--- config.mk ---
export PLATFORM = ihp-sg13g2
export DESIGN_NAME = exact_4x4
export DESIGN_NICKNAME = d
export VERILOG_FILES = /design/src/rtl/exact_4x4.sv
export SDC_FILE = /design/constraint.sdc
export NUM_CORES = 1
export LEC_CHECK = 0
export BUFFER_PORTS_ARGS = -buffer_cell sg13g2_buf_4
export CAP_MARGIN = 30
export CORE_AREA = 18 18 81 84
export CTS_BUF_LIST = sg13g2_buf_8
export CTS_CLUSTER_SIZE = 5
export DETAILED_ROUTE_END_ITERATION = 6
export DIE_AREA = 0 0 99 102
export GPL_ROUTABILITY_DRIVEN = 0
export GPL_TIMING_DRIVEN = 0
export PLACE_DENSITY = 0.58
export SYNTH_ARGS = -nofsm -noshare
export SYNTH_HDL_FRONTEND = slang
export SYNTH_SLANG_ARGS = --single-unit
--- constraint.sdc ---
create_clock -name clk -period 4.21 [get_ports clk]
set_clock_uncertainty 0.2 [all_clocks]
set_input_delay 0.421 -clock clk [delete_from_list [all_inputs] [get_ports clk]]
set_output_delay 0.421 -clock clk [all_outputs]
set_load 0.1 [all_outputs]
--- src/rtl/exact_4x4.sv ---
`default_nettype none
// ============================================================================
// exact_4x4 : exact unsigned 4x4->8 multiplier built from four 2x2 blocks,
//             with a registered product output.
// Revision   : 1.0
// ============================================================================
module exact_4x4 (
  input  logic       clk,
  input  logic       rst,
  input  logic [3:0] a,
  input  logic [3:0] b,
  output logic [7:0] Y
);

  // 2x2 exact block; bit 3 only sets for 3*3, and it also clears bit 2 there.
  function automatic logic [3:0] mul2x2(input logic [1:0] x, input logic [1:0] y);
    logic all_ones;
    all_ones = x[1] & x[0] & y[1] & y[0];
    mul2x2   = {all_ones,
                (x[1] & y[1]) ^ all_ones,
                (x[1] & y[0]) ^ (x[0] & y[1]),
                x[0] & y[0]};
  endfunction

  logic [3:0] w_p0;
  logic [3:0] w_p1;
  logic [3:0] w_p2;
  logic [3:0] w_p3;
  logic [7:0] y_d;
  logic [7:0] y_q;

  always_comb begin
    w_p0 = mul2x2(a[1:0], b[1:0]);
    w_p1 = mul2x2(a[3:2], b[1:0]);
    w_p2 = mul2x2(a[1:0], b[3:2]);
    w_p3 = mul2x2(a[3:2], b[3:2]);
    y_d  = {4'b0000, w_p0}
         + {2'b00, w_p1, 2'b00}
         + {2'b00, w_p2, 2'b00}
         + {w_p3, 4'b0000};
  end

  always_ff @(posedge clk) begin
    if (rst) begin
      y_q <= 8'd0;
    end else begin
      y_q <= y_d;
    end
  end

  assign Y = y_q;

endmodule
`default_nettype wire

==> impl_metrics.yaml, run 1 <==
run_status:
  outcome: "completed"
clock_network:
  cts_root_buffer: "buf_8"
  cts_resized: 0
  htreeDepth: 1
  numCtsBuffers: 3
  clock_sinks: 8
  clockBufferDepth: 2
  clkSlewWorstSetupHoldPaths_ps: 20
  holdBufCountCts: 0
  cts_tree: "done"
  postCtsSetupBuffers: 0
critical_path:
  start_kind: "input pin"
  critPathMaxFanout: 8
  worstSetupPathDepth: 10
  cp.required_ps: 4020
  slowest_stage: "xnor2_1"
  crit_type: "in -> reg"
  max_stage_delay_ps: 190
  end_kind: "flip-flop"
  worst-path-buf-inv: 2
  worstPathArrival_ps: 1700
  path_cells: "buf_8, buf_1, nand2_1, nor2_1, xnor2_1, xnor2_1, nand2_1, a21o_1, or3_1, and3_1"
  critPathTopFamily: "simple AND/OR/NAND/NOR gates"
sta:
  slew_viol_final: 0
  fin_crit_ps: 1890
  hold_viol_final: 0
  max_freq_ghz: 0.529
  worst_pin_slew_ps: 223
  finalSetupViolations: 0
  drv_fanout: 0
  setup_tns_ps: 0
  hold_ws_ps: 257
  slew_headroom: 0.911
  fin_ws_ps: 2320
  rsz0062_at_grt: "false"
  fin_crit_sh: 0.449
die:
  core_mm2: 0.00401
  num_rows: 17
  taps: 0
  start_util: 0.352
  die_x_um: 99
  io-pin-count: 18
  fp.dieH_um: 102
  dieArea_mm2: 0.0101
worst_hold_path:
  holdPathStages: 2
  hold_path.class: "in -> reg"
drt:
  drt-metal2-wl_um: 1420
  ant_nets: 0
  routed_wirelength_um: 2580
  drc_errors: 0
  vias: 754
  dr.pass1.iters: 4
  vias_per_cell: 5.59
  dr_wl_metal3_um: 1160
  metal4_length_um: 3
  wl_per_cell_um: 19.1
  first_iter_violations: 81
final_layout:
  drive_gt1_frac: 0.200
  fin_cells: 135
  n_antenna_cell: 0
  area_growth_pct: 24.5
  largest_register_ffs: 8
  fin_nets: 147
power_and_ir_drop:
  power.density_mw_per_mm2: 150
  leakagePower_nw: 151
  peakVddDrop_v: 0.000146
global_routing:
  overflow: 0
  grt_max_degree: 9
  grt_use_total: 0.0390
  grt_antenna_before_repair: 0
  grt_pass1_vias: 751
  grt_first_pass_wirelength_um: 4360
synth:
  postSynthCellCount: 108
  ys_seq_area_frac: 0.277
  yosys_warnings: 1
  synth-seq-cells: 8
  avgSynthCellArea_um2: 13.1
  synth_area_mm2: 0.00141
  yosysUniqueCellTypes: 29
placed_design:
  port_buffers: 14
  place_inst: 132
  dpl_worst_slack_ps: 2180
  place_hpwl_um: 2100
flow_run:
  drv_cap: 0
[routing by layer]
metal   up-vias  track usage  share of wire
Metal1      415            -              -
Metal2      337        0.103           0.55
Metal3        2       0.0576           0.45
Metal4        0            0         0.0012
Metal5        -            0              0
[cell usage after synthesis]
cell type | n | area share
a21o_1 | 2 | 0.018
a21oi_1 | 14 | 0.090
a221oi_1 | 1 | 0.010
a22oi_1 | 2 | 0.015
and2_1 | 4 | 0.026
and3_1 | 1 | 0.0090
buf_16 | 1 | 0.032
buf_4 | 1 | 0.010
buf_8 | 1 | 0.017
dfrbpq_1 | 8 | 0.28
inv_1 | 3 | 0.012
mux2_1 | 1 | 0.013
mux2_2 | 1 | 0.014
nand2_1 | 16 | 0.082
nand2_2 | 2 | 0.015
nand2b_1 | 4 | 0.026
nand2b_2 | 1 | 0.010
nand3_1 | 4 | 0.026
nand4_1 | 1 | 0.0077
nor2_1 | 11 | 0.056
nor2b_1 | 5 | 0.032
nor3_1 | 2 | 0.013
o21ai_1 | 5 | 0.032
or2_1 | 1 | 0.0064
or2_2 | 3 | 0.023
or3_1 | 1 | 0.0090
tiehi | 1 | 0.0051
xnor2_1 | 6 | 0.062
xor2_1 | 5 | 0.051
[cell type report]
class / instances / area, µm²
Timing Repair Buffer: 17 / 225
Inverter: 3 / 16.3
Buffer: 3 / 83.5
Tie cell: 8 / 58.1
Sequential cell: 8 / 392
Clock buffer: 3 / 70.8
Fill cell: 256 / 2250
Multi-Input combinational cell: 93 / 914
[final timing paths]
kind / from / to / slack [ps]
worst max-delay path: b[0] / Y[6] / 2320
worst min-delay path: rst / Y[4] / 260
[layout by cell type, fill, tap and decap left out, drive strengths merged]
cell type  instances
xor2               5
or3                1
or2                4
dfrbpq             8
a221oi             1
a21oi             14
nand2b             5
a21o               2
nand4              1
a22oi              2
xnor2              6
inv                3
nor2              11
o21ai              5
nor3               2
mux2               2
buf               23
and2               4
and3               1
nand2             18
nand3              4
nor2b              5
tiehi              8
[power by group]
part / switching [W] / total, W / internal [W]
clock network: 0.0000194 / 0.0000718 / 0.0000523
registers: 0.00000110 / 0.000113 / 0.000111
logic: 0.0000491 / 0.0000791 / 0.0000300
[kinds of logic after synthesis]
kind of cell,after synthesis,synth area share
mux,2,0.0270
compound gates,24,0.166
simple gates,56,0.341
xor+xnor,11,0.113
buf+inv,6,0.0706
other cells,1,0.00514
flops,8,0.277
[per-stage QoR]
step | total power, W | instance area (µm²) | utilization
after floorplan | 0.000172 | 1460 | -
final | 0.000263 | 1760 | 0.439
after global routing | 0.000275 | 1760 | 0.439
after detailed placement | 0.000193 | 1690 | 0.421
after global placement | 0.000191 | 1670 | 0.416
after CTS | 0.000265 | 1760 | 0.439
No activity file was read; power rests on OpenSTA's default activity.
==> run 2: changes to the inputs <==
--- a/config.mk
+++ b/config.mk
@@ -5,6 +5,7 @@
 export SDC_FILE = /design/constraint.sdc
 export NUM_CORES = 1
 export LEC_CHECK = 0
+export ABC_AREA = 1
 export BUFFER_PORTS_ARGS = -buffer_cell sg13g2_buf_4
 export CAP_MARGIN = 30
 export CORE_AREA = 18 18 81 84
@@ -14,7 +15,7 @@
 export DIE_AREA = 0 0 99 102
 export GPL_ROUTABILITY_DRIVEN = 0
 export GPL_TIMING_DRIVEN = 0
-export PLACE_DENSITY = 0.58
+export PLACE_DENSITY = 0.52
 export SYNTH_ARGS = -nofsm -noshare
 export SYNTH_HDL_FRONTEND = slang
 export SYNTH_SLANG_ARGS = --single-unit
==> constraint.sdc (replaced) <==
create_clock -name clk -period 1.8 [get_ports clk]
set_clock_uncertainty 0.2 [all_clocks]
set_input_delay 0.18 -clock clk [delete_from_list [all_inputs] [get_ports clk]]
set_output_delay 0.18 -clock clk [all_outputs]
set_load 0.1 [all_outputs]
==> run 2 against run 1 <==
Against the previous run: cell area fell by 9.8%; cell count fell by 8.9%; global-route usage fell by 0.83 points; synthesized area fell by 15%; routed wire length fell by 24%; non-clock buffer count fell by 2; count of clock-buffer cells in the layout did not move; core utilization fell by 4.3 points; combinational power rose by 100%; via count fell by 21%; setup slack got worse by 1900 ps.
==> impl_metrics.yaml, run 2 <==
clock_network:
  htreeDepth: 1
  clock_sinks: 8
  numCtsBuffers: 3
  cts_resized: 0
  cts_tree: "done"
  clockBufferDepth: 2
  holdBufCountCts: 1
  postCtsSetupBuffers: 0
  clkSlewWorstSetupHoldPaths_ps: 20
  cts_root_buffer: "buf_8"
synth:
  yosys_warnings: 1
  ys.flop_type: "dfrbpq_1"
  synth_common_cells: "nand2_1 (18), nand2_2 (14), a21oi_1 (8), dfrbpq_1 (8), inv_1 (8)"
  synth_area_mm2: 0.00120
  synth_top_cell_area_share: 0.326
  synth_largest_area_cell: "dfrbpq_1"
  avgSynthCellArea_um2: 12.7
  ys_seq_area_frac: 0.326
  postSynthCellCount: 95
  synth.most_common_cell: "nand2_1"
  ys_top_cells_by_area: "dfrbpq_1 (33%), nand2_2 (13%), nand2_1 (11%), a21oi_1 (6.0%), nor2_2 (5.4%)"
  yosysUniqueCellTypes: 20
  synth-seq-cells: 8
drt:
  drc_errors: 0
  ant_nets: 0
  wl_per_cell_um: 15.9
  dr.pass1.iters: 4
  vias_per_cell: 4.84
  routed_wirelength_um: 1960
  first_iter_violations: 14
  vias: 595
final_layout:
  stdcell_area_mm2: 0.00159
  final_cell_mix: "nand2_1 (18), buf_4 (17), nand2_2 (14)"
  nFillCells: 272
  layout_commonest_cell: "nand2_1"
  n_antenna_cell: 0
  drive_gt1_frac: 0.358
  fin_util: 0.396
  area_growth_pct: 32.0
  largest_register_ffs: 8
  fin_nets: 135
power_and_ir_drop:
  peakVddDrop_v: 0.00487
  power.density_mw_per_mm2: 371
  switching_share: 0.259
  internal-power_w: 0.000436
  total_power_w: 0.000589
  power_frac_comb: 0.269
  netSwitchingPower_w: 0.000153
  pwr-share-seq: 0.446
  leakagePower_nw: 158
  clkPwrFrac: 0.284
die:
  taps: 0
  io-pin-count: 18
  die_x_um: 99
  start_util: 0.300
  dieArea_mm2: 0.0101
  num_rows: 17
  core_mm2: 0.00401
  fp.dieH_um: 102
sta:
  fin_crit_sh: 0.759
  slew_headroom: 0.939
  fin_crit_ps: 1370
  hold_ws_ps: 41.3
  setup_tns_ps: 0
  slew_viol_final: 0
  rsz0062_at_grt: "false"
  hold_viol_final: 0
  worst_pin_slew_ps: 152
  drv_fanout: 0
  max_freq_ghz: 0.732
  finalSetupViolations: 0
global_routing:
  grt_antenna_before_repair: 0
  grt_use_total: 0.0307
  grt_pass1_vias: 597
  grt_max_degree: 7
  overflow: 0
  grt_first_pass_wirelength_um: 3330
critical_path:
  worstPathArrival_ps: 1170
  worst-path-buf-inv: 1
  start_kind: "input pin"
  end_kind: "flip-flop"
  path_cells: "buf_4, nand2_1, nand2b_1, nand2_1, nand2_2, xnor2_1, nor2_2, o21ai_1, nand2_2, nand2_2, nand2_2, nand2_2, nor2_2"
  critPathMaxFanout: 4
  crit_type: "in -> reg"
  critPathTopFamily: "simple AND/OR/NAND/NOR gates"
  slowest_stage: "o21ai_1"
  cpMostUsedCell: "nand2_2"
  max_stage_delay_ps: 150
  cp.required_ps: 1610
flow_run:
  drv_cap: 0
placed_design:
  place_hpwl_um: 1720
  place_area_mm2: 0.00150
  port_buffers: 17
worst_hold_path:
  hold_path.class: "in -> reg"
run_status:
  outcome: "completed"
run 2: logic make-up (layout without fill, tap and decap cells):
| group | count (synthesis) | after routing | share of synthesized area |
|---|---|---|---|
| simple gates | 53 | 53 | 0.407 |
| compound gates | 16 | 16 | 0.125 |
| buf+inv | 10 | 31 | 0.0513 |
| flops | 8 | 8 | 0.326 |
| xor+xnor | 7 | 7 | 0.0845 |
| other cells | 1 | 8 | 0.00603 |
run 2: worst paths after layout:
kind | to | slack [ps] | cells past startpoint | from
max | Y[6] | 430 | 13 | a[1]
min | Y[0] | 40 | 2 | b[0]
run 2: area by class of cell:
type,count,area [µm²],area share
multi-input combinational,76,742,0.467
sequential,8,392,0.247
clock buffer,3,70.8,0.0446
inverter,10,61.7,0.0389
tie,8,58.1,0.0366
timing repair buffer,18,263,0.166
run 2: metal layers:
metal	GRT usage	wire length, µm	up-vias
Metal2	0.0851	1190	234
Metal3	0.0420	752	4
Metal5	0	0	-
Metal4	0	11	0
Metal1	-	-	357
run 2: power groups by stage:
stage / combinational, W / clock, W / sequential [W]
floorplan: 0.0000602 / 0 / 0.000317
global placement: 0.000157 / 0 / 0.000264
detailed placement: 0.000158 / 0 / 0.000264
CTS: 0.000160 / 0.000172 / 0.000263
global route: 0.000172 / 0.000181 / 0.000263
finish: 0.000159 / 0.000167 / 0.000263
run 2: stage by stage:
stage	setup WS [ps]	instances
3_5_place_dp	319	119
6_report	433	123
3_3_place_gp	330	119
2_1_floorplan	522	102
5_1_grt	295	123
4_1_cts	442	123
==> run 3: changes to the inputs <==
--- a/config.mk
+++ b/config.mk
@@ -5,7 +5,7 @@
 export SDC_FILE = /design/constraint.sdc
 export NUM_CORES = 1
 export LEC_CHECK = 0
-export ABC_AREA = 1
+export ABC_AREA = 0
 export BUFFER_PORTS_ARGS = -buffer_cell sg13g2_buf_4
 export CAP_MARGIN = 30
 export CORE_AREA = 18 18 81 84
@@ -15,7 +15,7 @@
 export DIE_AREA = 0 0 99 102
 export GPL_ROUTABILITY_DRIVEN = 0
 export GPL_TIMING_DRIVEN = 0
-export PLACE_DENSITY = 0.52
+export PLACE_DENSITY = 0.6
 export SYNTH_ARGS = -nofsm -noshare
 export SYNTH_HDL_FRONTEND = slang
 export SYNTH_SLANG_ARGS = --single-unit
==> constraint.sdc (replaced) <==
create_clock -name clk -period 1.2 [get_ports clk]
set_clock_uncertainty 0.2 [all_clocks]
set_input_delay 0.12 -clock clk [delete_from_list [all_inputs] [get_ports clk]]
set_output_delay 0.12 -clock clk [all_outputs]
set_load 0.1 [all_outputs]
==> run 3 against run 2 <==
Against the previous run: routed wire length grew 56%; non-clock buffer count rose by 30; first-iteration DRC count grew to 4.4 times the previous value; die area is the same; critical path depth fell by 4; count of clock-buffer cells in the layout did not move; hold slack gained 21 ps; sequential share of layout area is 7.0 points lower; the flow now finishes with violations (negative setup slack); via count up 43%.
==> impl_metrics.yaml, run 3 (same netlist as run 1, synthesis figures left out) <==
final_layout:
  fin_nets: 175
  nFillCells: 232
  n_antenna_cell: 0
  drive_gt1_frac: 0.313
  area_growth_pct: 56.4
  largest_register_ffs: 8
  layout_commonest_cell: "buf_1"
  multi_input_comb_area_um2: 971
  regArea_um2: 392
  final_cell_mix: "buf_1 (21), buf_4 (13), nand2_1 (12)"
die:
  core_mm2: 0.00401
  start_util: 0.352
  fp.dieH_um: 102
  dieArea_mm2: 0.0101
  num_rows: 17
  taps: 0
  die_x_um: 99
  io-pin-count: 18
global_routing:
  grt_max_degree: 9
  grt_use_total: 0.0435
  grt_pass1_vias: 812
  grt_antenna_before_repair: 0
  overflow: 0
  grt_first_pass_wirelength_um: 4940
clock_network:
  numCtsBuffers: 3
  htreeDepth: 1
  cts_root_buffer: "buf_8"
  clockBufferDepth: 2
  clkSlewWorstSetupHoldPaths_ps: 20
  clock_sinks: 8
  cts_tree: "done"
power_and_ir_drop:
  switching_share: 0.264
  power.density_mw_per_mm2: 447
  netSwitchingPower_w: 0.000261
  pwr-share-seq: 0.400
  clkPwrFrac: 0.252
  peakVddDrop_v: 0.000808
  power_frac_comb: 0.348
  leakagePower_nw: 131
  internal-power_w: 0.000727
sta:
  rsz0062_at_grt: "true"
  worst_pin_slew_ps: 169
  max_freq_ghz: 0.746
  fin_ws_ps: -141
  hold_ws_ps: 62.1
  drv_fanout: 0
  slew_headroom: 0.933
  fin_crit_ps: 1340
  slew_viol_final: 0
  fin_crit_sh: 1.12
  hold_viol_final: 0
  finalSetupViolations: 5
critical_path:
  critPathMaxFanout: 4
  start_kind: "input pin"
  end_kind: "flip-flop"
  crit_type: "in -> reg"
  worstPathArrival_ps: 1140
  cp.required_ps: 1000
drt:
  routed_wirelength_um: 3050
  wl_per_cell_um: 18.7
  dr.pass1.iters: 4
  drc_errors: 0
  ant_nets: 0
  first_iter_violations: 62
  vias_per_cell: 5.20
  vias: 848
placed_design:
  port_buffers: 14
  place_hpwl_um: 2080
  dpl_worst_slack_ps: -514
worst_hold_path:
  hold_path_end: "Y[2]"
  holdPathStages: 4
  hold_start: "b[0]"
  hold_path.class: "in -> reg"
run_status:
  violations: "negative setup slack"
  outcome: "finished with violations"
flow_run:
  drv_cap: 0
[run 3: power groups by stage]
stage | Clock (W) | Combinational (W) | Sequential, W
final | 0.000250 | 0.000344 | 0.000395
after global routing | 0.000263 | 0.000369 | 0.000397
after CTS | 0.000253 | 0.000328 | 0.000395
after detailed placement | 0 | 0.000280 | 0.000398
after global placement | 0 | 0.000274 | 0.000397
after floorplan | 0 | 0.000128 | 0.000477
[run 3: worst max-delay path by stage]
stage                     startpoint   end  slack [ps]  cells past startpoint
after floorplan                 a[0]  Y[6]        -210                      9
final                           a[1]  Y[7]        -140                      9
after CTS                       a[1]  Y[6]        -120                      9
after global routing            a[1]  Y[7]        -200                      9
after global placement          b[3]  Y[7]        -370                      9
after detailed placement        a[2]  Y[7]        -510                      9
[run 3: per-layer routing]
metal   global-route usage  wire length [µm]  up-vias
Metal3              0.0572              1220       29
Metal5                   0                 0        -
Metal4                   0               122        0
Metal2               0.124              1710      347
Metal1                   -                 -      472
[run 3: stage by stage]
step	power [W]	instance area, µm²	util	setup TNS (ps)	std cells
global placement	0.000671	1680	0.419	-1150	129
CTS	0.000976	2130	0.532	-484	162
detailed placement	0.000677	1700	0.424	-1840	132
finish	0.000989	2210	0.551	-579	163
global route	0.00103	2210	0.551	-967	163
floorplan	0.000605	1480	-	-519	115
[run 3: critical path, cell delays in order]
cell and delay, ps:
buf_16 50, nand2_2 50, nand2b_2 100, a221oi_1 180, xor2_1 200, nand2_1 80, a21o_1 130, or3_1 170
a21oi_2 70
[run 3: layout make-up]
cell class	instances	share of cell area
Inverter	3	0.00821
Timing Repair Buffer	45	0.265
Tie cell	8	0.0263
Multi-Input combinational cell	93	0.439
Sequential cell	8	0.177
Buffer	3	0.0517
Clock buffer	3	0.0320
[run 3: timing repair]
item                       4_1_cts  5_1_grt
setup buffers                   26        2
hold buffers                     1        0
hold endpoints to repair         7        0
setup endpoints to repair        5        5
resized for setup               24        8
pin swaps                       20        8
gates cloned                     0        0
